**src/rtl/axis_depacketizer_pkg.sv**
```systemverilog
// Shared types for the receive-side depacketizer.
package axis_depacketizer_pkg;

  typedef enum logic [1:0] {
    PASS = 2'd0,
    DROP = 2'd1,
    PAD  = 2'd2
  } state_t;

endpackage

```
**src/rtl/axis_skid_buffer.sv**
```systemverilog
// Two-entry AXI-Stream register slice: registered valid/data downstream, registered ready upstream.
module axis_skid_buffer #(
  parameter int unsigned DATA_WIDTH = 16
) (
  input  logic                  aclk,
  input  logic                  aresetn,
  input  logic [DATA_WIDTH-1:0] s_axis_tdata,
  input  logic                  s_axis_tvalid,
  output logic                  s_axis_tready,
  output logic [DATA_WIDTH-1:0] m_axis_tdata,
  output logic                  m_axis_tvalid,
  input  logic                  m_axis_tready
);

  logic [DATA_WIDTH-1:0] skid_data;
  logic                  skid_valid;
  logic                  out_free;

  assign out_free      = !m_axis_tvalid || m_axis_tready;
  assign s_axis_tready = !skid_valid;

  // Skid entry catches the beat accepted while the output register is stalled.
  always_ff @(posedge aclk) begin
    if (!aresetn) begin
      m_axis_tvalid <= 1'b0;
      m_axis_tdata  <= '0;
      skid_valid    <= 1'b0;
      skid_data     <= '0;
    end else if (out_free) begin
      if (skid_valid) begin
        m_axis_tdata  <= skid_data;
        m_axis_tvalid <= 1'b1;
        skid_valid    <= 1'b0;
      end else if (s_axis_tvalid) begin
        m_axis_tdata  <= s_axis_tdata;
        m_axis_tvalid <= 1'b1;
      end else begin
        m_axis_tvalid <= 1'b0;
      end
    end else if (s_axis_tvalid && !skid_valid) begin
      skid_valid <= 1'b1;
      skid_data  <= s_axis_tdata;
    end
  end

endmodule

```
**src/rtl/axis_depacketizer.sv**
```systemverilog
// Strips tlast framing and forces each packet to a programmable beat count (truncate long, pad short),
// flagging start-of-packet on tuser and reporting per-packet length/error status.
module axis_depacketizer
  import axis_depacketizer_pkg::*;
#(
  parameter int unsigned           DATA_WIDTH    = 16,
  parameter int unsigned           COUNTER_WIDTH = 16,
  parameter bit                    OPT_REGISTER  = 1'b0,
  parameter logic [DATA_WIDTH-1:0] PAD_VALUE     = '0
) (
  input  logic                     aclk,
  input  logic                     aresetn,
  input  logic [COUNTER_WIDTH-1:0] limit,
  input  logic [DATA_WIDTH-1:0]    s_axis_tdata,
  input  logic                     s_axis_tvalid,
  output logic                     s_axis_tready,
  input  logic                     s_axis_tlast,
  output logic [DATA_WIDTH-1:0]    m_axis_tdata,
  output logic                     m_axis_tvalid,
  input  logic                     m_axis_tready,
  output logic                     m_axis_tuser,
  output logic                     stat_valid,
  output logic [COUNTER_WIDTH-1:0] stat_len,
  output logic                     stat_short,
  output logic                     stat_long
);

  localparam int unsigned   DW      = DATA_WIDTH;
  localparam int unsigned   CW      = COUNTER_WIDTH;
  localparam logic [CW-1:0] CNT_MAX = '1;

  state_t        state, state_nxt;
  logic [CW-1:0] in_cnt, in_nxt, out_cnt, out_nxt;
  logic [CW-1:0] int_limit, eff_limit, in_inc, len_nxt;
  logic          stat_fire, short_nxt, long_nxt;
  logic          first_beat, hold;
  logic [DW-1:0] core_tdata;
  logic          core_tvalid, core_tready, core_tuser;

  // The first beat of a packet sees the live limit; later beats use the copy latched at packet start.
  assign first_beat = (state == PASS) && (in_cnt == '0);
  assign eff_limit  = first_beat ? limit : int_limit;
  assign in_inc     = (in_cnt == CNT_MAX) ? CNT_MAX : in_cnt + CW'(1);
  // A one-beat packet right after a status pulse waits a cycle so pulses never abut.
  assign hold       = first_beat && stat_valid && s_axis_tlast;

  always_comb begin
    state_nxt     = state;
    in_nxt        = in_cnt;
    out_nxt       = out_cnt;
    stat_fire     = 1'b0;
    len_nxt       = in_inc;
    short_nxt     = 1'b0;
    long_nxt      = 1'b0;
    s_axis_tready = 1'b0;
    core_tvalid   = 1'b0;
    core_tdata    = s_axis_tdata;
    core_tuser    = 1'b0;
    unique case (state)
      PASS: begin
        s_axis_tready = core_tready && !hold;
        core_tvalid   = s_axis_tvalid && !hold;
        core_tuser    = (in_cnt == '0);
        if (s_axis_tvalid && core_tready && !hold) begin
          in_nxt = in_inc;
          if (s_axis_tlast) begin
            stat_fire = 1'b1;
            in_nxt    = '0;
            if (eff_limit != '0 && in_inc != eff_limit) begin
              short_nxt = 1'b1;
              out_nxt   = in_inc;
              state_nxt = PAD;
            end
          end else if (eff_limit != '0 && in_inc == eff_limit) begin
            state_nxt = DROP;
          end
        end
      end
      DROP: begin
        s_axis_tready = 1'b1;
        if (s_axis_tvalid) begin
          in_nxt = in_inc;
          if (s_axis_tlast) begin
            stat_fire = 1'b1;
            long_nxt  = 1'b1;
            in_nxt    = '0;
            state_nxt = PASS;
          end
        end
      end
      PAD: begin
        core_tvalid = 1'b1;
        core_tdata  = PAD_VALUE;
        if (core_tready) begin
          if (out_cnt + CW'(1) == int_limit) begin
            out_nxt   = '0;
            in_nxt    = '0;
            state_nxt = PASS;
          end else begin
            out_nxt = out_cnt + CW'(1);
          end
        end
      end
      default: state_nxt = PASS;
    endcase
  end

  always_ff @(posedge aclk) begin
    if (!aresetn) begin
      state      <= PASS;
      in_cnt     <= '0;
      out_cnt    <= '0;
      int_limit  <= '0;
      stat_valid <= 1'b0;
      stat_len   <= '0;
      stat_short <= 1'b0;
      stat_long  <= 1'b0;
    end else begin
      state      <= state_nxt;
      in_cnt     <= in_nxt;
      out_cnt    <= out_nxt;
      stat_valid <= stat_fire;
      if (first_beat) int_limit <= limit;
      if (stat_fire) begin
        stat_len   <= len_nxt;
        stat_short <= short_nxt;
        stat_long  <= long_nxt;
      end
    end
  end

  // Output stage: direct wiring, or a register slice carrying {tdata, tuser}.
  if (OPT_REGISTER) begin : g_reg
    logic [DW:0] skid_out;
    axis_skid_buffer #(.DATA_WIDTH(DW + 1)) u_skid (
      .aclk          (aclk),
      .aresetn       (aresetn),
      .s_axis_tdata  ({core_tdata, core_tuser}),
      .s_axis_tvalid (core_tvalid),
      .s_axis_tready (core_tready),
      .m_axis_tdata  (skid_out),
      .m_axis_tvalid (m_axis_tvalid),
      .m_axis_tready (m_axis_tready)
    );
    assign m_axis_tdata = skid_out[DW:1];
    assign m_axis_tuser = skid_out[0];
  end else begin : g_comb
    assign core_tready   = m_axis_tready;
    assign m_axis_tdata  = core_tdata;
    assign m_axis_tvalid = core_tvalid;
    assign m_axis_tuser  = core_tuser;
  end

`ifdef FORMAL
  assert property (@(posedge aclk) disable iff (!aresetn) (state != PAD) |-> (out_cnt == '0));
  assert property (@(posedge aclk) disable iff (!aresetn)
    (m_axis_tvalid && !m_axis_tready) |=> (m_axis_tvalid && $stable(m_axis_tdata) && $stable(m_axis_tuser)));
`endif

endmodule

```
**config.mk**
```make
export PLATFORM = ihp-sg13g2
export DESIGN_NAME = axis_depacketizer
export DESIGN_NICKNAME = d
export VERILOG_FILES = /design/src/rtl/axis_depacketizer_pkg.sv /design/src/rtl/axis_skid_buffer.sv /design/src/rtl/axis_depacketizer.sv
export SDC_FILE = /design/constraint.sdc
export NUM_CORES = 1
export LEC_CHECK = 0
export BUFFER_PORTS_ARGS = -buffer_cell sg13g2_buf_4
export CORE_UTILIZATION = 38
export CTS_BUF_LIST = sg13g2_buf_8
export DETAILED_ROUTE_END_ITERATION = 6
export HOLD_SLACK_MARGIN = 0.06
export PLACE_DENSITY = 0.52
export SETUP_SLACK_MARGIN = 0.15
export SLEW_MARGIN = 10
export SYNTH_ARGS = -nofsm -noshare
export SYNTH_HDL_FRONTEND = slang
export SYNTH_HIERARCHICAL = 1
export SYNTH_SLANG_ARGS = --single-unit
export TNS_END_PERCENT = 1
```
**constraint.sdc**
```tcl
create_clock -name aclk -period 4.45 [get_ports aclk]
set_input_delay 0.2225 -clock aclk [delete_from_list [all_inputs] [get_ports aclk]]
set_output_delay 0.2225 -clock aclk [all_outputs]
set_load 0.01 [all_outputs]
```
==> impl_metrics.ini, run 1 <==
[status]
status = finished, violations left
violations = fanout limit

[setup_path]
cp_max_fo = 8
crit_type = flop to flop
required_ns = 4.57
cpLargestDelayFamily = simple AND/OR/NAND/NOR gates
crit_slowest_cell = o21ai_1
crit_buf_inv = 2
slowest_delay_ns = 0.42
path_cells = nand3_1 -> or4_1 -> nor4_2 -> a21o_1 -> a22oi_1 -> nor4_2 -> o21ai_1 -> o21ai_1 -> buf_1 -> buf_1 -> mux2_1 -> and2_1
start_kind = flop
arrival_ns = 3.20
critPathCaptureType = flop

[clock_network]
cts_setup_buffers = 0
cts-root-buf = buf_8
cts_made_buffers = 17
clk_latency_ns = 0.23
holdBufCountCts = 0
cts.sinks = 69
cts_tree = built
htree_levels = 4
postCtsResizedCells = 0
clk_pin_slew_worst_paths_ns = 0.03
cts_buffer_depth = 2

[power]
power.density_nw_per_um2 = 132.7
p_clk_frac = 0.312
p_total_mw = 1.543
p_sw_frac = 0.1993
p_seq_frac = 0.567
switchingPower_mw = 0.3076
combPwrFrac = 0.121
p_int_mw = 1.234
p_leak_nw = 937.8
ir_drop_v = 0.001090

[cells_and_area]
nets = 887
syn_to_final_growth_pct = 14.16
diodes = 0
drive_gt1_frac = 0.1385
nFillCells = 1627

[synthesis]
yosys.area.top_type_share = 0.3319
yosysWarnings = 3
synth.area.top_cells = dfrbpq_1, mux2_1, and2_1
netlist_area_um2 = 10190
synth_largest_area_cell = dfrbpq_1
yosysUniqueCellTypes = 40
synth-main-ff-cell = dfrbpq_1
synth-seq-area-share = 0.3319
syn_avg_cell_area_um2 = 14.35
synth_seq_cells = 69
postSynthCellCount = 710

[route]
antenna_left = 0
wl_per_cell_um = 29.28
drt-vias-per-instance = 6.256
detail_route.first_pass.iterations = 5
finalWirelength_um = 25150
num_vias = 5374
drt_iter0_drc = 312
drc = 0

[global_routing]
grt_start_max_net_pins = 17
grt_usage = 0.08664
grt_pass1_wl_um = 38510
grt_remaining_overflow = 0
antenna_found_initial = 0
grt_pass1_vias = 5385

[floorplan]
coreArea_um2 = 25910
die_y_um = 198.7
taps = 0
initial_core_util = 0.3931
ios = 75
die_w_um = 198.7
std_cell_rows = 42
die-area_um2 = 39490

[sta]
layout_setup_ws_ns = 1.366
finalCritPeriodShare = 0.6931
drv_fanout = 1
max_freq_mhz = 324.2
max-slew-margin-rel = 0.7768
slew_viol_final = 0
rsz0062_at_grt = false
hold_viol_final = 0
tns_ns = 0
finClkSkew_ns = 0.005954
worst_pin_slew_ns = 0.5596
finalCriticalPeriod_ns = 3.084
setup_violations = 0

[placement]
dp_slack_ns = 1.411
gp_congestion = 0.5047
numPortBuffers = 74
hpwl_um = 20300

[worst_hold_path]
hp-class = input pin to flop

[run]
cap_violations = 0
-- power groups by stage --
stage,sequential [mW],clock [mW],combinational [mW]
after floorplan,0.874,0,0.130
after global placement,0.882,0,0.184
after detailed placement,0.882,0,0.185
after CTS,0.874,0.492,0.186
after global routing,0.876,0.521,0.204
final,0.874,0.482,0.187
-- stage by stage --
stage               utilization  std cells  hold slack (ns)  cell area, um2
floorplan                     -        778           0.3032           10680
global placement         0.4310        831           0.2938           11170
detailed placement       0.4310        831           0.3025           11170
CTS                      0.4488        859           0.1646           11630
global route             0.4488        859           0.1544           11630
finish                   0.4488        859           0.1757           11630
-- cells in the mapped netlist (16+ instances only) --
cell type and number:
nor3_1 37, a221oi_1 17, and2_1 69, buf_8 19
buf_1 32, a21o_1 16, dfrbpq_1 69, o21ai_1 26
mux2_1 40, a21oi_1 40, nand2_1 79, nor2_1 61
nand3_1 24, nand4_1 18, inv_1 24
-- flip-flops by register name (all words and copies together) (netlist names) --
signal,cells
out_cnt,16
stat_long,1
in_cnt,16
int_limit,16
stat_valid,1
state,2
stat_short,1
stat_len,16
-- final cells by class --
type	instances	area (um2)	share of cell area
Clock buffer	17	401.0	0.03448
Tie cell	69	500.8	0.04306
Multi-Input combinational cell	545	5715	0.4915
Sequential cell	69	3380	0.2907
Clock inverter	11	59.88	0.005149
Inverter	26	148.8	0.01279
Timing Repair Buffer	122	1422	0.1223
-- path summary, 6_finish.rpt --
path | slack [ns] | startpoint | cells after the start | endpoint
max | 1.37 | out_cnt[1] | 12 | in_cnt[12]
min | 0.18 | aresetn | 2 | int_limit[4]
max reg2reg | 1.37 | out_cnt[1] | 12 | in_cnt[12]
min reg2reg | 0.30 | stat_len[8] | 2 | stat_len[8]
-- cell usage in the layout, fill, tap and decap left out, types with 11 or more instances in the layout --
master	netlist	layout
nand2_1	79	79
buf_4	10	74
and2_1	69	69
dfrbpq_1	69	69
tiehi	1	69
nor2_1	61	61
buf_1	32	48
a21oi_1	40	40
mux2_1	40	40
nor3_1	37	37
inv_1	24	35
o21ai_1	26	26
nand3_1	24	24
nand4_1	18	18
a221oi_1	17	17
buf_8	19	17
a21o_1	16	16
xnor2_1	12	12
nor4_1	12	12
xor2_1	11	11
-- per-layer routing --
metal / GRT usage / wire length (um)
Metal4: 0 / 743
Metal5: 0 / 37
Metal3: 0.1493 / 12150
Metal2: 0.2020 / 12220
-- cell families after synthesis --
kind of cell | after synthesis | share of synthesized area
AOI/OAI and AO/OA | 110 | 0.1161
xor gates and xnor gates | 23 | 0.03278
buffers and inverters | 95 | 0.1063
DFF | 69 | 0.3319
muxes | 44 | 0.07909
other | 1 | 0.0007125
and+or+nand+nor | 368 | 0.3331
Note: power is estimated with default switching activity, not from simulation.
==> inputs of run 2 (changes only) <==
--- a/config.mk
+++ b/config.mk
@@ -10,7 +10,7 @@
 export CTS_BUF_LIST = sg13g2_buf_8
 export DETAILED_ROUTE_END_ITERATION = 6
 export HOLD_SLACK_MARGIN = 0.06
-export PLACE_DENSITY = 0.52
+export PLACE_DENSITY = 0.54
 export SETUP_SLACK_MARGIN = 0.15
 export SLEW_MARGIN = 10
 export SYNTH_ARGS = -nofsm -noshare
==> constraint.sdc (replaced) <==
create_clock -name aclk -period 2.65 [get_ports aclk]
set_input_delay 0.1325 -clock aclk [delete_from_list [all_inputs] [get_ports aclk]]
set_output_delay 0.1325 -clock aclk [all_outputs]
set_load 0.01 [all_outputs]
==> impl_metrics.ini, run 2 (synthesis gave the netlist of run 1 again) <==
[floorplan]
die_y_um = 198.7
die-area_um2 = 39490
taps = 0
ios = 75
std_cell_rows = 42
die_w_um = 198.7
coreArea_um2 = 25910
initial_core_util = 0.3931

[cells_and_area]
syn_to_final_growth_pct = 17.58
nets = 921
mostFrequentLayoutCells = nand2_1, buf_4, tiehi
drive_gt1_frac = 0.1557
diodes = 0
layout_commonest_cell = nand2_1

[clock_network]
htree_levels = 4
cts_tree = built
cts_buffer_depth = 2
cts.sinks = 69
cts-root-buf = buf_8
clk_pin_slew_worst_paths_ns = 0.03
clk_latency_ns = 0.23
cts_made_buffers = 17

[setup_path]
critPathCaptureType = flop
path_cells = nor4_2 -> nand3_1 -> nor2_2 -> buf_2 -> buf_2 -> mux2_1 -> and2_1 -> nor4_2 -> and4_1 -> nand4_1 -> buf_4 -> a21o_2 -> buf_2 -> a21o_1
ff2ff_path_depth = 14
cp_max_fo = 8
required_ns = 2.77
crit_top_cell = buf_2
crit_slowest_cell = dfrbpq_1
arrival_ns = 2.48
crit_type = flop to flop
slowest_delay_ns = 0.26
start_kind = flop

[power]
ir_drop_v = 0.003372
power.density_nw_per_um2 = 215.4
p_leak_nw = 922.5
p_total_mw = 2.580

[route]
drt-vias-per-instance = 6.009
detail_route.first_pass.iterations = 4
antenna_left = 0
finalWirelength_um = 24750
wl_per_cell_um = 27.71
num_vias = 5366
drc = 0
drt_iter0_drc = 354

[sta]
hold_ws_ns = 0.2019
hold_viol_final = 0
max_freq_mhz = 422.8
max-slew-margin-rel = 0.8569
setup_violations = 0
worst_pin_slew_ns = 0.3587
slew_viol_final = 0
finalCritPeriodShare = 0.8925
finClkSkew_ns = 0.002916
drv_fanout = 1
rsz0062_at_grt = false
tns_ns = 0
finalCriticalPeriod_ns = 2.365

[status]
violations = fanout limit
status = finished, violations left

[global_routing]
grt_usage = 0.08513
grt_pass1_vias = 5436
grt_start_max_net_pins = 17
antenna_found_initial = 0
grt_pass1_wl_um = 37730
grt_remaining_overflow = 0

[placement]
gp_congestion = 0.5067
hpwl_um = 20340
numPortBuffers = 74

[worst_hold_path]
hp-class = input pin to flop
min_path_cells = 5

[run]
cap_violations = 0
## run 2: cell count changes in the layout (fill, tap and decap cells not counted), sizes merged
cell | previous run | this run
buf | 139 | 172
dlygate4sd3 | 0 | 1
## run 2: through the flow
stage / utilization / instances / instance area, um2 / worst slack (ns)
6_report: 0.4623 / 893 / 11980 / 0.2848
5_1_grt: 0.4623 / 893 / 11980 / 0.1224
4_1_cts: 0.4581 / 886 / 11870 / 0.1526
3_5_place_dp: 0.4389 / 855 / 11370 / 0.1345
3_3_place_gp: 0.4389 / 855 / 11370 / 0.1641
2_1_floorplan: - / 778 / 10680 / 0.6665
## run 2: worst max-delay path: cells and delay by family (launching register included)
family,cells,cell delay [ns]
DFF,1,0.26
AOI/OAI and AO/OA,2,0.28
buffers and inverters,4,0.49
and+or+nand+nor,7,1.01
muxes,1,0.20
## run 2: worst paths after layout
kind	startpoint	to	slack, ns
max	in_cnt[14]	out_cnt[10]	0.28
min	m_axis_tready	state[1]	0.20
max reg2reg	in_cnt[14]	out_cnt[10]	0.28
min reg2reg	stat_len[8]	stat_len[8]	0.30
## run 2: what timing repair did
item | in CTS | in global routing
endpoints found under the setup margin | 10 | 29
pin swaps | 1 | 8
cloned | 0 | 0
gates resized for setup | 1 | 10
setup buffers | 2 | 7
hold buffers | 1 | 0
hold endpoints to repair | 1 | 0
## run 2: power breakdown
group | internal (mW) | switching (mW)
clock network | 0.479 | 0.313
logic | 0.159 | 0.161
registers | 1.44 | 0.0244
total | 2.08 | 0.499
## run 2: area by class of cell
| cell class | count | area [um2] |
|---|---|---|
| inverters | 26 | 148.8 |
| flip-flops and latches | 69 | 3382 |
| clock inverters | 11 | 59.88 |
| multi-input cells | 545 | 5728 |
| repair buffers | 156 | 1756 |
| tie cells | 69 | 500.8 |
| clock buffers | 17 | 401.0 |
| fillers | 1611 | 13930 |
## run 2: per-layer routing
metal / up-vias / wire length [um] / GRT usage
Metal1: 2782 / - / -
Metal2: 2444 / 12270 / 0.2046
Metal3: 135 / 11710 / 0.1420
Metal4: 5 / 728 / 0
Metal5: - / 43 / 0
==> inputs of run 3 (changes only) <==
--- a/config.mk
+++ b/config.mk
@@ -6,6 +6,7 @@
 export NUM_CORES = 1
 export LEC_CHECK = 0
 export BUFFER_PORTS_ARGS = -buffer_cell sg13g2_buf_4
+export CORE_ASPECT_RATIO = 1.5
 export CORE_UTILIZATION = 38
 export CTS_BUF_LIST = sg13g2_buf_8
 export DETAILED_ROUTE_END_ITERATION = 6
==> impl_metrics.ini, run 3 (synthesis gave the netlist of run 1 again) <==
[sta]
finClkSkew_ns = 0.004690
max-slew-margin-rel = 0.8512
finalCriticalPeriod_ns = 2.395
tns_ns = 0
worst_pin_slew_ns = 0.3731
slew_viol_final = 0
finalCritPeriodShare = 0.9039
hold_viol_final = 0
drv_fanout = 1
setup_violations = 0
rsz0062_at_grt = true
max_freq_mhz = 417.5

[global_routing]
grt_remaining_overflow = 0
grt_pass1_vias = 5398
grt_start_max_net_pins = 17
antenna_found_initial = 0
grt_usage = 0.08766
grt_pass1_wl_um = 38630

[setup_path]
critPathCaptureType = flop
crit_type = flop to flop
rr_startpoint = out_cnt[2]
reg2reg_slack_ns = 0.25
start_kind = flop
arrival_ns = 2.51
worstReg2RegEnd = out_cnt[1]
ff2ff_path_depth = 14
cp_max_fo = 8
required_ns = 2.76

[worst_hold_path]
hp-class = input pin to flop
hold_path_end = out_cnt[6]
min_path_cells = 4
hp-start = aresetn

[run]
cap_violations = 0

[floorplan]
ios = 75
die_w_um = 168.7
die-area_um2 = 39730
initial_core_util = 0.3898
die_y_um = 235.5
taps = 0
std_cell_rows = 52
coreArea_um2 = 26130

[placement]
hpwl_um = 20830
gp_congestion = 0.4997
numPortBuffers = 74
placed_cell_area_um2 = 11410

[route]
detail_route.first_pass.iterations = 4
drt-metal2-wl_um = 14080
wl_per_cell_um = 28.26
drc = 0
num_vias = 5576
drt_iter0_drc = 367
wl_metal4_um = 1537
antenna_left = 0
metal3_length_um = 9787
finalWirelength_um = 25400
drt-vias-per-instance = 6.202

[clock_network]
clk_latency_ns = 0.23
cts_tree = built
htree_levels = 4
cts.sinks = 69
cts-root-buf = buf_8
clk_pin_slew_worst_paths_ns = 0.03
holdBufCountCts = 0
cts_buffer_depth = 2
cts_made_buffers = 17

[cells_and_area]
final_cell_area_um2 = 12000
drive_gt1_frac = 0.1580
diodes = 0
fin_util = 0.4592
nFillCells = 1636
layout_commonest_cell = nand2_1
nets = 927
mostFrequentLayoutCells = nand2_1, buf_4, and2_1, tiehi, dfrbpq_1
syn_to_final_growth_pct = 17.83

[power]
power.density_nw_per_um2 = 216.5
p_leak_nw = 934.7
ir_drop_v = 0.004594

[status]
status = finished, violations left
violations = fanout limit
[run 3: cell type report]
cell class | count | area [um2] | share of cell area
Clock buffer | 17 | 401.0 | 0.03341
Inverter | 26 | 148.8 | 0.01240
Tie cell | 69 | 500.8 | 0.04172
Multi-Input combinational cell | 545 | 5723 | 0.4768
Timing Repair Buffer | 162 | 1787 | 0.1489
Clock inverter | 11 | 59.88 | 0.004989
Sequential cell | 69 | 3382 | 0.2818
[run 3: timing repair]
item,4_1_cts,5_1_grt
setup buffers,3,11
pin swaps,1,11
gates cloned,0,0
gates resized for setup,0,8
setup endpoints to repair,20,27
[run 3: worst max path at each step]
| stage | slack [ns] | startpoint | cells after the start | to |
|---|---|---|---|---|
| global route | 0.14 | in_cnt[10] | 13 | out_cnt[6] |
| finish | 0.25 | out_cnt[2] | 14 | out_cnt[1] |
| floorplan | 0.67 | out_cnt[2] | 16 | in_cnt[10] |
| detailed placement | 0.04 | out_cnt[1] | 11 | in_cnt[12] |
| global placement | 0.02 | out_cnt[1] | 11 | in_cnt[12] |
| CTS | 0.03 | out_cnt[1] | 13 | out_cnt[1] |
[run 3: worst max-delay path, cell delays in order (launching register included)]
cell	delay, ns
dfrbpq_1	0.26
nand3_1	0.16
buf_1	0.10
or4_1	0.29
nor4_2	0.13
a21o_1	0.10
a22oi_1	0.10
nor4_2	0.18
buf_2	0.16
buf_2	0.14
buf_1	0.18
nor3_1	0.09
nor3_1	0.12
a221oi_1	0.11
a21o_1	0.14
[run 3: metrics by stage]
step                setup WS, ns  hold slack (ns)  instances  power (mW)
finish                    0.2548           0.1764        899       2.599
global route              0.1383           0.1857        899       2.683
CTS                      0.03344           0.1664        888       2.606
detailed placement       0.03696           0.2998        857       1.796
global placement         0.01739           0.2917        857       1.792
floorplan                 0.6665           0.3032        778       1.687
[run 3: report_power, final]
part           internal [mW]  total (mW)  switching, mW
clock network          0.479       0.808          0.329
logic                  0.161       0.324          0.163
registers               1.44        1.47         0.0242
[run 3: metal layers]
metal / GRT usage / share of wire
Metal5: 0 / 0
Metal3: 0.1188 / 0.39
Metal2: 0.2445 / 0.55
Metal4: 0.002412 / 0.061
